<file path="src/rtl/branch_ctrl_pkg.sv">
// Shared types and constants for the branch sequencer: op kinds, FSM states, branch funct3 codes.
package branch_ctrl_pkg;

  typedef enum logic [1:0] {
    BR_KIND_COND = 2'b00,
    BR_KIND_JAL  = 2'b01,
    BR_KIND_JALR = 2'b10,
    BR_KIND_RSVD = 2'b11
  } br_kind_e;

  typedef enum logic [1:0] {
    BRC_ST_IDLE  = 2'b00,
    BRC_ST_EVAL  = 2'b01,
    BRC_ST_REDIR = 2'b10,
    BRC_ST_FLUSH = 2'b11
  } brc_state_e;

  localparam logic [2:0] F3_BR_BEQ  = 3'b000;
  localparam logic [2:0] F3_BR_BNE  = 3'b001;
  localparam logic [2:0] F3_BR_BLT  = 3'b100;
  localparam logic [2:0] F3_BR_BGE  = 3'b101;
  localparam logic [2:0] F3_BR_BLTU = 3'b110;
  localparam logic [2:0] F3_BR_BGEU = 3'b111;

  function automatic logic is_jump_kind(input logic [1:0] kind);
    return (kind == BR_KIND_JAL) || (kind == BR_KIND_JALR);
  endfunction

endpackage

</file>
<file path="src/rtl/branch_ctrl_if.sv">
// Bundle of the issue, branch_unit, redirect and retire signals around branch_ctrl.
interface branch_ctrl_if #(parameter int XLEN = 32);

  logic            br_valid_i;
  logic            br_ready_o;
  logic [1:0]      br_kind_i;
  logic [2:0]      br_f3_i;
  logic [XLEN-1:0] pc_i;
  logic [XLEN-1:0] imm_i;
  logic [XLEN-1:0] rs1_i;
  logic [XLEN-1:0] rs2_i;
  logic [2:0]      bu_f3_o;
  logic [XLEN-1:0] bu_op1_o;
  logic [XLEN-1:0] bu_op2_o;
  logic            bu_taken_i;
  logic            redirect_valid_o;
  logic [XLEN-1:0] redirect_pc_o;
  logic            redirect_ready_i;
  logic            flush_o;
  logic            done_o;
  logic            taken_o;
  logic            misalign_o;

  modport slave (
    input  br_valid_i, br_kind_i, br_f3_i, pc_i, imm_i, rs1_i, rs2_i,
           bu_taken_i, redirect_ready_i,
    output br_ready_o, bu_f3_o, bu_op1_o, bu_op2_o, redirect_valid_o,
           redirect_pc_o, flush_o, done_o, taken_o, misalign_o
  );

  modport master (
    output br_valid_i, br_kind_i, br_f3_i, pc_i, imm_i, rs1_i, rs2_i,
           bu_taken_i, redirect_ready_i,
    input  br_ready_o, bu_f3_o, bu_op1_o, bu_op2_o, redirect_valid_o,
           redirect_pc_o, flush_o, done_o, taken_o, misalign_o
  );

endinterface

</file>
<file path="src/rtl/branch_ctrl_target_calc.sv">
// Combinational target, link address and misalignment flag for a latched branch/jump.
module br_target_calc
  import branch_ctrl_pkg::*;
#(
  parameter int XLEN = 32
) (
  input  logic [1:0]      kind,
  input  logic [XLEN-1:0] pc,
  input  logic [XLEN-1:0] imm,
  input  logic [XLEN-1:0] rs1,
  output logic [XLEN-1:0] target,
  output logic [XLEN-1:0] link,
  output logic            misalign
);

  logic [XLEN-1:0] sum_s;

  // JALR adds to rs1 and clears bit 0; everything else is PC-relative
  always_comb begin
    if (kind == BR_KIND_JALR) begin
      sum_s  = rs1 + imm;
      target = {sum_s[XLEN-1:1], 1'b0};
    end else begin
      sum_s  = pc + imm;
      target = sum_s;
    end
    link     = pc + {{(XLEN-3){1'b0}}, 3'b100};
    misalign = (target[1:0] != 2'b00);
  end

endmodule

</file>
<file path="src/rtl/branch_ctrl.sv">
// Branch/jump sequencer: drives the shared comparator, resolves direction and redirects fetch.
// Optional backward-taken/forward-not-taken prediction model selected by BR_PRED_BTFN_EN.
module branch_ctrl
  import branch_ctrl_pkg::*;
#(
  parameter int XLEN         = 32,
  parameter int FLUSH_CYCLES = 2
) (
  input logic          clk,
  input logic          rst_n,
  branch_ctrl_if.slave bus
);

  localparam int CNT_W = $clog2(FLUSH_CYCLES) + 1;

  brc_state_e      state_r;
  brc_state_e      state_nxt_s;
  logic [1:0]      kind_r;
  logic [XLEN-1:0] pc_r;
  logic [XLEN-1:0] imm_r;
  logic [XLEN-1:0] rs1_r;
  logic [2:0]      bu_f3_r;
  logic [XLEN-1:0] bu_op1_r;
  logic [XLEN-1:0] bu_op2_r;
  logic [XLEN-1:0] redir_pc_r;
  logic            taken_r;
  logic [CNT_W-1:0] flush_cnt_r;

  logic [XLEN-1:0] target_s;
  logic [XLEN-1:0] link_s;
  logic            target_mis_s;
  logic            taken_s;
  logic            pred_s;
  logic            mispredict_s;
  logic            misalign_s;
  logic            eval_retire_s;
  logic            accept_s;
  logic            redir_ack_s;

  br_target_calc #(.XLEN(XLEN)) u_target_calc (
    .kind     (kind_r),
    .pc       (pc_r),
    .imm      (imm_r),
    .rs1      (rs1_r),
    .target   (target_s),
    .link     (link_s),
    .misalign (target_mis_s)
  );

  assign accept_s    = (state_r == BRC_ST_IDLE) && bus.br_valid_i;
  assign redir_ack_s = (state_r == BRC_ST_REDIR) && bus.redirect_ready_i;

  // Resolved direction versus the direction fetch assumed when it ran ahead
  always_comb begin
    case (kind_r)
      BR_KIND_COND: taken_s = bus.bu_taken_i;
      BR_KIND_JAL:  taken_s = 1'b1;
      BR_KIND_JALR: taken_s = 1'b1;
      default:      taken_s = 1'b0;
    endcase
`ifdef BR_PRED_BTFN_EN
    case (kind_r)
      BR_KIND_COND: pred_s = imm_r[XLEN-1];
      BR_KIND_JAL:  pred_s = 1'b1;
      default:      pred_s = 1'b0;
    endcase
`else
    pred_s = 1'b0;
`endif
    mispredict_s  = taken_s ^ pred_s;
    misalign_s    = taken_s & target_mis_s;
    eval_retire_s = misalign_s | ~mispredict_s;
  end

  // State register
  always_ff @(posedge clk) begin
    if (!rst_n) begin
      state_r <= BRC_ST_IDLE;
    end else begin
      state_r <= state_nxt_s;
    end
  end

  // Next-state logic
  always_comb begin
    state_nxt_s = state_r;
    case (state_r)
      BRC_ST_IDLE: begin
        if (bus.br_valid_i) state_nxt_s = BRC_ST_EVAL;
        else                state_nxt_s = BRC_ST_IDLE;
      end
      BRC_ST_EVAL: begin
        if (eval_retire_s) state_nxt_s = BRC_ST_IDLE;
        else               state_nxt_s = BRC_ST_REDIR;
      end
      BRC_ST_REDIR: begin
        if (bus.redirect_ready_i) state_nxt_s = BRC_ST_FLUSH;
        else                      state_nxt_s = BRC_ST_REDIR;
      end
      BRC_ST_FLUSH: begin
        if (flush_cnt_r == '0) state_nxt_s = BRC_ST_IDLE;
        else                   state_nxt_s = BRC_ST_FLUSH;
      end
      default: state_nxt_s = BRC_ST_IDLE;
    endcase
  end

  // Operand capture, redirect target hold and flush countdown
  always_ff @(posedge clk) begin
    if (!rst_n) begin
      kind_r      <= 2'b00;
      pc_r        <= '0;
      imm_r       <= '0;
      rs1_r       <= '0;
      bu_f3_r     <= 3'b000;
      bu_op1_r    <= '0;
      bu_op2_r    <= '0;
      redir_pc_r  <= '0;
      taken_r     <= 1'b0;
      flush_cnt_r <= '0;
    end else begin
      if (accept_s) begin
        kind_r <= bus.br_kind_i;
        pc_r   <= bus.pc_i;
        imm_r  <= bus.imm_i;
        rs1_r  <= bus.rs1_i;
        // Jumps do not use the comparator; park it on a fixed, harmless input
        if (is_jump_kind(bus.br_kind_i)) begin
          bu_f3_r  <= 3'b000;
          bu_op1_r <= '0;
          bu_op2_r <= '0;
        end else begin
          bu_f3_r  <= bus.br_f3_i;
          bu_op1_r <= bus.rs1_i;
          bu_op2_r <= bus.rs2_i;
        end
      end
      if ((state_r == BRC_ST_EVAL) && !eval_retire_s) begin
        redir_pc_r <= taken_s ? target_s : link_s;
        taken_r    <= taken_s;
      end
      if (redir_ack_s) begin
        flush_cnt_r <= CNT_W'(FLUSH_CYCLES - 1);
      end else if ((state_r == BRC_ST_FLUSH) && (flush_cnt_r != '0)) begin
        flush_cnt_r <= flush_cnt_r - CNT_W'(1);
      end
    end
  end

  assign bus.bu_f3_o       = bu_f3_r;
  assign bus.bu_op1_o      = bu_op1_r;
  assign bus.bu_op2_o      = bu_op2_r;
  assign bus.redirect_pc_o = redir_pc_r;

  // Handshake, retire and flush outputs decoded from the state
  always_comb begin
    bus.br_ready_o       = 1'b0;
    bus.redirect_valid_o = 1'b0;
    bus.flush_o          = 1'b0;
    bus.done_o           = 1'b0;
    bus.taken_o          = 1'b0;
    bus.misalign_o       = 1'b0;
    case (state_r)
      BRC_ST_IDLE: bus.br_ready_o = 1'b1;
      BRC_ST_EVAL: begin
        if (eval_retire_s) begin
          bus.done_o     = 1'b1;
          bus.taken_o    = taken_s;
          bus.misalign_o = misalign_s;
        end else begin
          bus.done_o     = 1'b0;
        end
      end
      BRC_ST_REDIR: begin
        bus.redirect_valid_o = 1'b1;
        bus.done_o           = bus.redirect_ready_i;
        bus.taken_o          = bus.redirect_ready_i & taken_r;
      end
      BRC_ST_FLUSH: bus.flush_o = 1'b1;
      default: bus.br_ready_o = 1'b0;
    endcase
  end

endmodule

</file>
<file path="src/flat_wrapper.sv">
// flat-port wrapper written by rule: the top's interface ports become plain ports
module branch_ctrl_flat import branch_ctrl_pkg::*;
#(
  parameter int XLEN         = 32,
  parameter int FLUSH_CYCLES = 2
)
  (clk, rst_n, bus_br_valid_i, bus_br_kind_i, bus_br_f3_i, bus_pc_i, bus_imm_i, bus_rs1_i, bus_rs2_i, bus_bu_taken_i, bus_redirect_ready_i, bus_br_ready_o, bus_bu_f3_o, bus_bu_op1_o, bus_bu_op2_o, bus_redirect_valid_o, bus_redirect_pc_o, bus_flush_o, bus_done_o, bus_taken_o, bus_misalign_o);
  branch_ctrl_if #(.XLEN(XLEN)) bus_i ();
  input logic clk;
  input logic rst_n;
  input wire logic [$bits(bus_i.br_valid_i)-1:0] bus_br_valid_i;
  input wire logic [$bits(bus_i.br_kind_i)-1:0] bus_br_kind_i;
  input wire logic [$bits(bus_i.br_f3_i)-1:0] bus_br_f3_i;
  input wire logic [$bits(bus_i.pc_i)-1:0] bus_pc_i;
  input wire logic [$bits(bus_i.imm_i)-1:0] bus_imm_i;
  input wire logic [$bits(bus_i.rs1_i)-1:0] bus_rs1_i;
  input wire logic [$bits(bus_i.rs2_i)-1:0] bus_rs2_i;
  input wire logic [$bits(bus_i.bu_taken_i)-1:0] bus_bu_taken_i;
  input wire logic [$bits(bus_i.redirect_ready_i)-1:0] bus_redirect_ready_i;
  output wire logic [$bits(bus_i.br_ready_o)-1:0] bus_br_ready_o;
  output wire logic [$bits(bus_i.bu_f3_o)-1:0] bus_bu_f3_o;
  output wire logic [$bits(bus_i.bu_op1_o)-1:0] bus_bu_op1_o;
  output wire logic [$bits(bus_i.bu_op2_o)-1:0] bus_bu_op2_o;
  output wire logic [$bits(bus_i.redirect_valid_o)-1:0] bus_redirect_valid_o;
  output wire logic [$bits(bus_i.redirect_pc_o)-1:0] bus_redirect_pc_o;
  output wire logic [$bits(bus_i.flush_o)-1:0] bus_flush_o;
  output wire logic [$bits(bus_i.done_o)-1:0] bus_done_o;
  output wire logic [$bits(bus_i.taken_o)-1:0] bus_taken_o;
  output wire logic [$bits(bus_i.misalign_o)-1:0] bus_misalign_o;
  assign bus_i.br_valid_i = bus_br_valid_i;
  assign bus_i.br_kind_i = bus_br_kind_i;
  assign bus_i.br_f3_i = bus_br_f3_i;
  assign bus_i.pc_i = bus_pc_i;
  assign bus_i.imm_i = bus_imm_i;
  assign bus_i.rs1_i = bus_rs1_i;
  assign bus_i.rs2_i = bus_rs2_i;
  assign bus_i.bu_taken_i = bus_bu_taken_i;
  assign bus_i.redirect_ready_i = bus_redirect_ready_i;
  assign bus_br_ready_o = bus_i.br_ready_o;
  assign bus_bu_f3_o = bus_i.bu_f3_o;
  assign bus_bu_op1_o = bus_i.bu_op1_o;
  assign bus_bu_op2_o = bus_i.bu_op2_o;
  assign bus_redirect_valid_o = bus_i.redirect_valid_o;
  assign bus_redirect_pc_o = bus_i.redirect_pc_o;
  assign bus_flush_o = bus_i.flush_o;
  assign bus_done_o = bus_i.done_o;
  assign bus_taken_o = bus_i.taken_o;
  assign bus_misalign_o = bus_i.misalign_o;
  branch_ctrl #(.XLEN(XLEN), .FLUSH_CYCLES(FLUSH_CYCLES)) u_core (.clk(clk), .rst_n(rst_n), .bus(bus_i));
endmodule
</file>
<file path="config.mk">
export PLATFORM = ihp-sg13g2
export DESIGN_NAME = branch_ctrl_flat
export DESIGN_NICKNAME = d
export VERILOG_FILES = /design/src/rtl/branch_ctrl_pkg.sv /design/src/rtl/branch_ctrl_if.sv /design/src/rtl/branch_ctrl_target_calc.sv /design/src/rtl/branch_ctrl.sv /design/src/flat_wrapper.sv
export SDC_FILE = /design/constraint.sdc
export NUM_CORES = 1
export LEC_CHECK = 0
export BUFFER_PORTS_ARGS = -buffer_cell sg13g2_buf_2
export CORE_MARGIN = 24
export CORE_UTILIZATION = 39
export DETAILED_ROUTE_END_ITERATION = 8
export SKIP_CTS_REPAIR_TIMING = 1
export SLEW_MARGIN = 20
export SYNTH_ARGS = -nofsm -noshare
export SYNTH_HDL_FRONTEND = slang
export SYNTH_SLANG_ARGS = --single-unit
</file>
<file path="constraint.sdc">
create_clock -name clk -period 7.7 [get_ports clk]
set_clock_uncertainty 0.1 [all_clocks]
set_input_delay 0.385 -clock clk [delete_from_list [all_inputs] [get_ports clk]]
set_output_delay 0.385 -clock clk [all_outputs]
set_load 0.02 [all_outputs]
</file>
**After elaboration in Yosys (flattened, before gate mapping)**

Index checks and enable logic that the tools add are counted.

- Register bits: 202
- Input bits: 138
- Word-level logic and storage cells: 64

- Add/sub/neg operators: 4
- Equality and inequality tests: 7
- Multiplexer cells: 22
- Bitwise gates (word level): 5
- Reductions and logical operators: 14

Operators with widths:

| operator | number |
|---|---|
| $mux W32 | 4 |
| $add A32 B32 Y32 | 2 |
| $add A32 B3 Y32 const B | 1 |
| $mux W1 | 11 |
| $eq A2 B2 Y1 const B | 4 |
| $pmux W2 S4 | 1 |
| $eq A2 B1 Y1 const B | 3 |
| $logic_not A2 Y1 | 3 |
| $pmux W1 S2 | 3 |
| $reduce_bool A2 Y1 | 3 |
| $logic_and A1 B1 Y1 | 4 |
| $mux W2 | 2 |
| $reduce_or A2 Y1 | 2 |
| $mux W3 | 1 |
| $and A1 B1 Y1 | 2 |
| $not A1 Y1 | 2 |
| $sub A2 B1 Y2 const B | 1 |
| $logic_not A1 Y1 | 1 |
| $logic_or A1 B1 Y1 | 1 |
| $or A1 B1 Y1 | 1 |

**Logic depth before layout (Yosys ltp)**

Gate-level depths: netlist of the first run.

- Depth after elaboration: 7
- Gate-level depth with buffers: 19
- Gate-level depth less buffers: 15

**Modules after synthesis**

A second synthesis of the first run with hierarchy kept.

- Cells, all modules: 1579
- Area total of the unflattened synthesis: 23568.7 um^2

Modules (own cells, without submodules):

| module | instances | cells each | area an instance (um^2) | seq. area each (um^2) |
|---|---|---|---|---|
| branch_ctrl | 1 | 942 | 17049.9 | 9895.7 |
| br_target_calc | 1 | 637 | 6518.8 | 0.0 |

**Worst setup path before layout of the first run**

No wires, ideal clock.

- Path type: register to register
- Start: register u_core.imm_r[1]
- End: register u_core.redir_pc_r[31] (netlist: u_core.bus.redirect_pc_o[31])
- Data arrival time: 2.234 ns
- Slack: 5.228 ns
- Stages on the path, launching flop included: 17
- Path buffers: 1
- Cells stage by stage: dfrbpq_1 > buf_16 > or2_1 > a221oi_1 > a221oi_1 > nand2b_2 > a221oi_1 > nor3_2 > a221oi_1 > nor3_2 > or4_1 > nand3_1 > nand3_1 > a21oi_2 > mux2_1 > nand3_1 > a221oi_1

- Word-level cells in the longest chain between the ends: 7
- Elaborated cells between the ends (all ways): 9
- Classes of those cells: add/sub (2); mux (2); bitwise (2); reduce/logical (3)

RTL lines:

| what | RTL line | text |
|---|---|---|
| start: declaration | branch_ctrl.sv:20 | `logic [XLEN-1:0] imm_r;` |
| start signal: assignment | branch_ctrl.sv:125 | `imm_r <= bus.imm_i;` |
| $add A32 B32 Y32 (on tied branches) | branch_ctrl_target_calc.sv:24, branch_ctrl_target_calc.sv:21 |  |
| $mux W32 * | branch_ctrl_target_calc.sv:20 | `if (kind == BR_KIND_JALR) begin` |
| $reduce_bool A2 Y1 | branch_ctrl_target_calc.sv:28 | `misalign = (target[1:0] != 2'b00);` |
| $and A1 B1 Y1 | branch_ctrl.sv:71 | `misalign_s = taken_s & target_mis_s;` |
| $or A1 B1 Y1 | branch_ctrl.sv:72 | `eval_retire_s = misalign_s \| ~mispredict_s;` |
| $logic_not A1 Y1 | branch_ctrl.sv:138 | `if ((state_r == BRC_ST_EVAL) && !eval_retire_s) begin` |
| $logic_and A1 B1 Y1 | branch_ctrl.sv:138 |  |
| end signal: assignment | branch_ctrl.sv:139 | `redir_pc_r <= taken_s ? target_s : link_s;` |
| end: declaration | branch_ctrl.sv:25 | `logic [XLEN-1:0] redir_pc_r;` |

Every way passes the cells marked *; elsewhere a longest branch is shown, timed or not.
A chain may end at the register's enable or synchronous reset.

**Final worst setup path of the first run**

Ends and elaborated chain as after synthesis.

==> flow_summary.toml, run 1 <==
[detailed_routing]
wl_metal2_um = 24600
routed_via_density = 5.72
wl_um = 51600
vias = 10900
dr.pass1.iters = 4
metal3_wirelength_um = 25600
ant_nets = 0
drc = 0
drtIter0Drc = 509
wl_per_cell_um = 27.1
detailroute.wirelength.metal4_um = 1390

[placed_design]
routabilityCongestion = 0.582
port_buffers = 242
dpl_cell_area_um2 = 24700
dpl.hpwl_um = 42800

[clock_network]
clk_latency_ps = 310
root_buffer = "buf_8"
cts.clk_slew.worst_paths_ps = 30
htreeDepth = 2
cts_buffers = 31
cts_num_sinks = 202
clk_path_buf_depth = 3
cts_tree = "built"

[power_and_ir_drop]
p_per_area_nw_per_um2 = 106
p_leak_nw = 1830
ir_drop_mv = 2.04

[critical_path]
required_ps = 7770
crit_arrival_ps = 3060
r2r_end = "u_core.bus.redirect_pc_o[31]"
reg2reg_depth = 15
crit_fanout = 8
reg2reg_from = "u_core.imm_r[1]"
worstSetupPathType = "register to register"
end_kind = "register"
cp_slowest_stage_delay_ps = 500
cp-start-kind = "register"
crit_chain = "a22oi_1 > o21ai_1 > a22oi_1 > nor2_1 > a221oi_1 > nor3_1 > or4_1 > o21ai_1 > a22oi_1 > o21ai_1 > and3_1 > a221oi_1 > nand2b_1 > xnor2_1 > a221oi_1"
r2r_slack_ps = 4710
crit_slowest_cell = "a221oi_1"

[finish]
final_util = 0.485
nets = 2042
fillerInstances = 3313
antennaDiodeCount = 0
final_cell_mix = "nand2_1 (255), buf_2 (242), dfrbpq_1 (202), tiehi (202), a21oi_1 (164)"
drive_above_1_share = 0.150
design_area_um2 = 26100
layout_commonest_cell = "nand2_1"
synthToLayoutAreaGrowth_pct = 22.5

[global_route]
grt_use_total = 0.0836
grt_max_degree = 9
grt_overflow = 0
grt_pass1_wl_um = 78500
first_global_vias = 11600
grt_antenna_before_repair = 0

[job]
max-cap-violations = 0

[timing]
fin_setup_tns_ps = 0
rsz0062_at_grt = "false"
tightest_slew_ps = 581
report.final.slew_viol_count = 0
setup_viol = 0
drv_fanout = 0
finalHoldViolations = 0
fin_crit_sh = 0.389
timing.hold.ws_ps = 140
relSlewSlack = 0.768
min_period_ps = 2990
max_freq_mhz = 334

[synth]
yosysWarnings = 1
syn_avg_cell_area_um2 = 14.8
synth_ff_type = "dfrbpq_1"
synth_seq_cells = 202
synth.distinct_cells = 36
syn_area_um2 = 21300
seq_area_frac_synth = 0.465
syn_inst = 1436

[die]
die_x_um = 282
die-area_um2 = 79400
tap_cells = 0
start_util = 0.396
rows = 61
core_area_um2 = 53800
fp.dieH_um = 282
ios = 243

[hold_path]
hold_path_depth = 3
hold_end = "u_core.pc_r[11]"
hp-class = "input pin to register"
hp-start = "bus_pc_i[11]"

[status]
status = "completed"
cell usage after synthesis (5+ instances only):
cell type  number  share of area
nor2b_1         8         0.0034
dfrbpq_1      202           0.46
a21oi_1       164          0.070
inv_1          37         0.0095
and2_1         18         0.0077
nand3_1        31          0.013
buf_4           7         0.0048
or2_1          30          0.013
xor2_1         28          0.019
nand2_1       255          0.087
buf_1         111          0.038
buf_8           8         0.0089
nand2b_1       18         0.0077
a22oi_1        82          0.042
nor2_1        161          0.055
a221oi_1       36          0.025
or3_1           6         0.0036
nand4_1         8         0.0041
buf_2           5         0.0021
nand3b_1        9         0.0054
o21ai_1        66          0.028
nor3_1         30          0.013
a21o_1         18          0.011
xnor2_1        66          0.045
nor4_1         10         0.0051
area by class of cell:
| type | count | area (um2) | share of cell area |
|---|---|---|---|
| Tie cell | 202 | 1470 | 0.0562 |
| Multi-Input combinational cell | 1064 | 10000 | 0.384 |
| Inverter | 37 | 201 | 0.00771 |
| Timing Repair Buffer | 366 | 3100 | 0.119 |
| Clock buffer | 34 | 1430 | 0.0549 |
| Sequential cell | 202 | 9900 | 0.379 |
worst max path at each step:
| stage | to | cells past startpoint | start | slack, ps |
|---|---|---|---|---|
| final | u_core.bus.redirect_pc_o[31] | 15 | u_core.imm_r[1] | 4710 |
| after floorplan | u_core.bus.redirect_pc_o[31] | 16 | u_core.imm_r[1] | 5230 |
| after global placement | u_core.bus.redirect_pc_o[26] | 15 | u_core.imm_r[1] | 4880 |
| after detailed placement | u_core.bus.redirect_pc_o[31] | 15 | u_core.imm_r[1] | 4810 |
| after CTS | u_core.bus.redirect_pc_o[31] | 15 | u_core.imm_r[1] | 4790 |
| after global routing | u_core.bus.redirect_pc_o[31] | 15 | u_core.imm_r[1] | 4460 |
metrics by stage:
| step | total power, mW | worst slack, ps | std cells |
|---|---|---|---|
| 2_1_floorplan | 1.75 | 5230 | 1637 |
| 3_3_place_gp | 1.85 | 4880 | 1871 |
| 3_5_place_dp | 1.86 | 4810 | 1871 |
| 4_1_cts | 2.77 | 4790 | 1905 |
| 5_1_grt | 2.85 | 4460 | 1905 |
| 6_report | 2.75 | 4710 | 1905 |
layer usage:
metal | share of wire | vias to the layer above | global-route usage
Metal1 | - | 5783 | -
Metal2 | 0.48 | 4934 | 0.187
Metal3 | 0.50 | 179 | 0.150
Metal4 | 0.027 | 4 | 0.000962
Metal5 | 0.00058 | - | 0
where the power goes:
group / switching, mW / internal [mW] / total (mW)
logic: 0.188 / 0.117 / 0.306
registers: 0.0412 / 1.50 / 1.54
clock network: 0.314 / 0.591 / 0.907
worst max-delay path, delay by kind of cell, from the launching register on:
family                    cells  cell delay [ps]
AOI/OAI and AO/OA             9             1630
and+or+nand+nor               5              750
DFF                           1              250
xor gates and xnor gates      1              100
logic make-up after synthesis:
group                     count (synthesis)  share of synthesized area
other                                     1                   0.000341
and+or+nand+nor                         599                      0.227
muxes                                     3                    0.00256
AOI/OAI and AO/OA                       368                      0.176
xor gates and xnor gates                 94                     0.0640
DFF                                     202                      0.465
buffers and inverters                   169                     0.0652
sequential cells by signal, summed over array words and instances, names as in the netlist:
name and flops:
u_core.taken_r 1, u_core.bus.bu_f3_o 3, u_core.kind_r 2, u_core.bus.redirect_pc_o 32, u_core.imm_r 32, u_core.state_r 2, u_core.bus.bu_op2_o 32, u_core.pc_r 32
u_core.bus.bu_op1_o 32, u_core.rs1_r 32, u_core.flush_cnt_r 2
(Power assumes the default switching activity.)
==> run 2, diff against run 1 <==
--- a/config.mk
+++ b/config.mk
@@ -5,6 +5,7 @@
 export SDC_FILE = /design/constraint.sdc
 export NUM_CORES = 1
 export LEC_CHECK = 0
+export ABC_AREA = 1
 export BUFFER_PORTS_ARGS = -buffer_cell sg13g2_buf_2
 export CORE_MARGIN = 24
 export CORE_UTILIZATION = 39
==> constraint.sdc (replaced) <==
create_clock -name clk -period 3.09 [get_ports clk]
set_clock_uncertainty 0.1 [all_clocks]
set_input_delay 0.1545 -clock clk [delete_from_list [all_inputs] [get_ports clk]]
set_output_delay 0.1545 -clock clk [all_outputs]
set_load 0.02 [all_outputs]
==> run 2 against run 1 <==
- the flow now finishes with violations (negative setup slack)
- critical path depth grew 24
- worst setup slack lost 4900 ps
- non-clock buffer count grew 194
- power grew to 2.6 times the previous value
- sequential share of layout area shrank 3.4 points
- critical endpoint is now u_core.bus.redirect_pc_o[9]
- global-route usage shrank 0.41 points
- fmax shrank 8.9%
- synthesized area shrank 3.0%
- critical path type unchanged
==> flow_summary.toml, run 2 <==
[finish]
synthToLayoutAreaGrowth_pct = 39.0
final_cell_mix = "nand2_1 (265), buf_2 (246), a21oi_1 (234)"
antennaDiodeCount = 0
drive_above_1_share = 0.161
final_util = 0.551
nets = 2377
layout_commonest_cell = "nand2_1"
final_cells = 2240

[synth]
yosysWarnings = 1
syn_area_um2 = 20700
seq_area_frac_synth = 0.479
synth_common_cells = "nand2_1 (280), a21oi_1 (236), inv_1 (209), dfrbpq_1 (202), o21ai_1 (145)"
synth_area_leaders = "dfrbpq_1 (48%), a21oi_1 (10%), nand2_1 (9.8%), o21ai_1 (6.4%), inv_1 (5.5%)"
yosysMostFrequentCell = "nand2_1"
synth_ff_type = "dfrbpq_1"
synth_seq_cells = 202
synth.distinct_cells = 31
syn_inst = 1520
synth_top_area_share = 0.479
syn_avg_cell_area_um2 = 13.6
synth_top_cell_by_area = "dfrbpq_1"

[clock_network]
htreeDepth = 2
cts_num_sinks = 202
cts_buffers = 31
cts_tree = "built"
root_buffer = "buf_8"
clk_path_buf_depth = 3
cts.clk_slew.worst_paths_ps = 30
clk_latency_ps = 300

[detailed_routing]
ant_nets = 0
vias = 11800
dr.pass1.iters = 5
wl_per_cell_um = 23.0
drc = 0
routed_via_density = 5.28
wl_um = 51400
drtIter0Drc = 578

[power_and_ir_drop]
power.share.clock = 0.320
ir_drop_mv = 4.47
p_per_area_nw_per_um2 = 246
power_frac_seq = 0.544
p_leak_nw = 1640
p_switching_mw = 1.42
switching_share = 0.201
p_int_mw = 5.63
pwr-share-comb = 0.136

[job]
max-cap-violations = 0

[placed_design]
routabilityCongestion = 0.519
dpl.hpwl_um = 39900
dp_cells = 2001
port_buffers = 242
pre_cts_slack_ps = -33.4

[die]
start_util = 0.396
rows = 60
ios = 243
tap_cells = 0
die_x_um = 278
die-area_um2 = 77400
core_area_um2 = 52100
fp.dieH_um = 278

[critical_path]
crit_arrival_ps = 3360
critPathBufInv = 26
cp-start-kind = "register"
cp_slowest_stage_delay_ps = 220
worstSetupPathType = "register to register"
crit_slowest_cell = "dfrbpq_1"
end_kind = "register"
worst_path_most_repeated_cell = "buf_1"
required_ps = 3160
crit_fanout = 5
cp_top_family = "buffers and inverters"

[timing]
finalHoldViolations = 0
report.final.slew_viol_count = 0
timing.hold.ws_ps = 7.42
setup_slack_ps = -195
min_period_ps = 3290
max_freq_mhz = 304
setup_viol = 3
rsz0062_at_grt = "true"
tightest_slew_ps = 369
relSlewSlack = 0.853
fin_crit_sh = 1.06
fin_setup_tns_ps = -242
drv_fanout = 0

[global_route]
grt_antenna_before_repair = 0
first_global_vias = 11000
grt_pass1_wl_um = 72700
grt_overflow = 0
grt_max_degree = 9
grt_use_total = 0.0795

[hold_path]
hp-class = "input pin to register"

[status]
violations = "negative setup slack"
status = "finished with violations"
==> run 2: changes by cell type in the layout (fill, tap and decap cells not counted), moves of 32 or more <==
cell	delta
dlygate4sd3_1	+131
buf_1	+57
nor2_1	-40
nand2_2	+57
a221oi_1	-32
a22oi_1	-50
o21ai_1	+79
xnor2_1	-59
inv_1	+171
a21oi_1	+70
==> run 2: cells by family (layout without fill, tap and decap cells) <==
kind of cell	count (synthesis)	count (layout)	synth area share
compound gates	422	422	0.190
other cells	1	202	0.000351
buf+inv	288	807	0.0869
xor+xnor	17	17	0.0119
simple gates	590	590	0.232
flops	202	202	0.479
==> run 2: final timing paths <==
| path | from | endpoint | slack [ps] | cells after the start |
|---|---|---|---|---|
| worst max register to register | u_core.imm_r[2] | u_core.bus.redirect_pc_o[9] | -200 | 39 |
| worst max-delay path | u_core.imm_r[2] | u_core.bus.redirect_pc_o[9] | -200 | 39 |
| worst min register to register | u_core.flush_cnt_r[1] | u_core.flush_cnt_r[1] | 180 | 2 |
| worst min-delay path | bus_imm_i[26] | u_core.imm_r[26] | 7 | 3 |
==> run 2: power by group through the flow <==
stage	sequential (mW)	combinational (mW)	clock, mW
6_report	3.84	0.959	2.26
3_3_place_gp	3.86	0.814	0
2_1_floorplan	3.88	0.497	0
5_1_grt	3.85	1.07	2.38
4_1_cts	3.83	0.827	2.29
3_5_place_dp	3.86	0.823	0
==> run 2: layout make-up <==
class | count | area, um2
clock buffers | 34 | 1430
fillers | 2979 | 23400
inverters | 213 | 1170
multi-input cells | 1029 | 9030
flip-flops and latches | 202 | 9900
tie cells | 202 | 1470
repair buffers | 560 | 5710
==> run 2: worst reg2reg max path: cells and delay by family (launching register included) <==
family,cells,stage delay (ps)
AOI/OAI and AO/OA,3,230
xor gates and xnor gates,1,190
buffers and inverters,26,1800
DFF,1,220
and+or+nand+nor,9,630
==> run 2: metal layers <==
metal   track usage  routed length (um)
Metal4     0.000445                1950
Metal5            0                   0
Metal3        0.121               20500
Metal2        0.205               29000
==> run 2: metrics by stage <==
stage                     instance area [um2]  power, mW
after floorplan                         22100       4.38
after global placement                  24500       4.67
after detailed placement                24500       4.69
after CTS                               26000       6.96
after global routing                    28700       7.30
final                                   28700       7.05
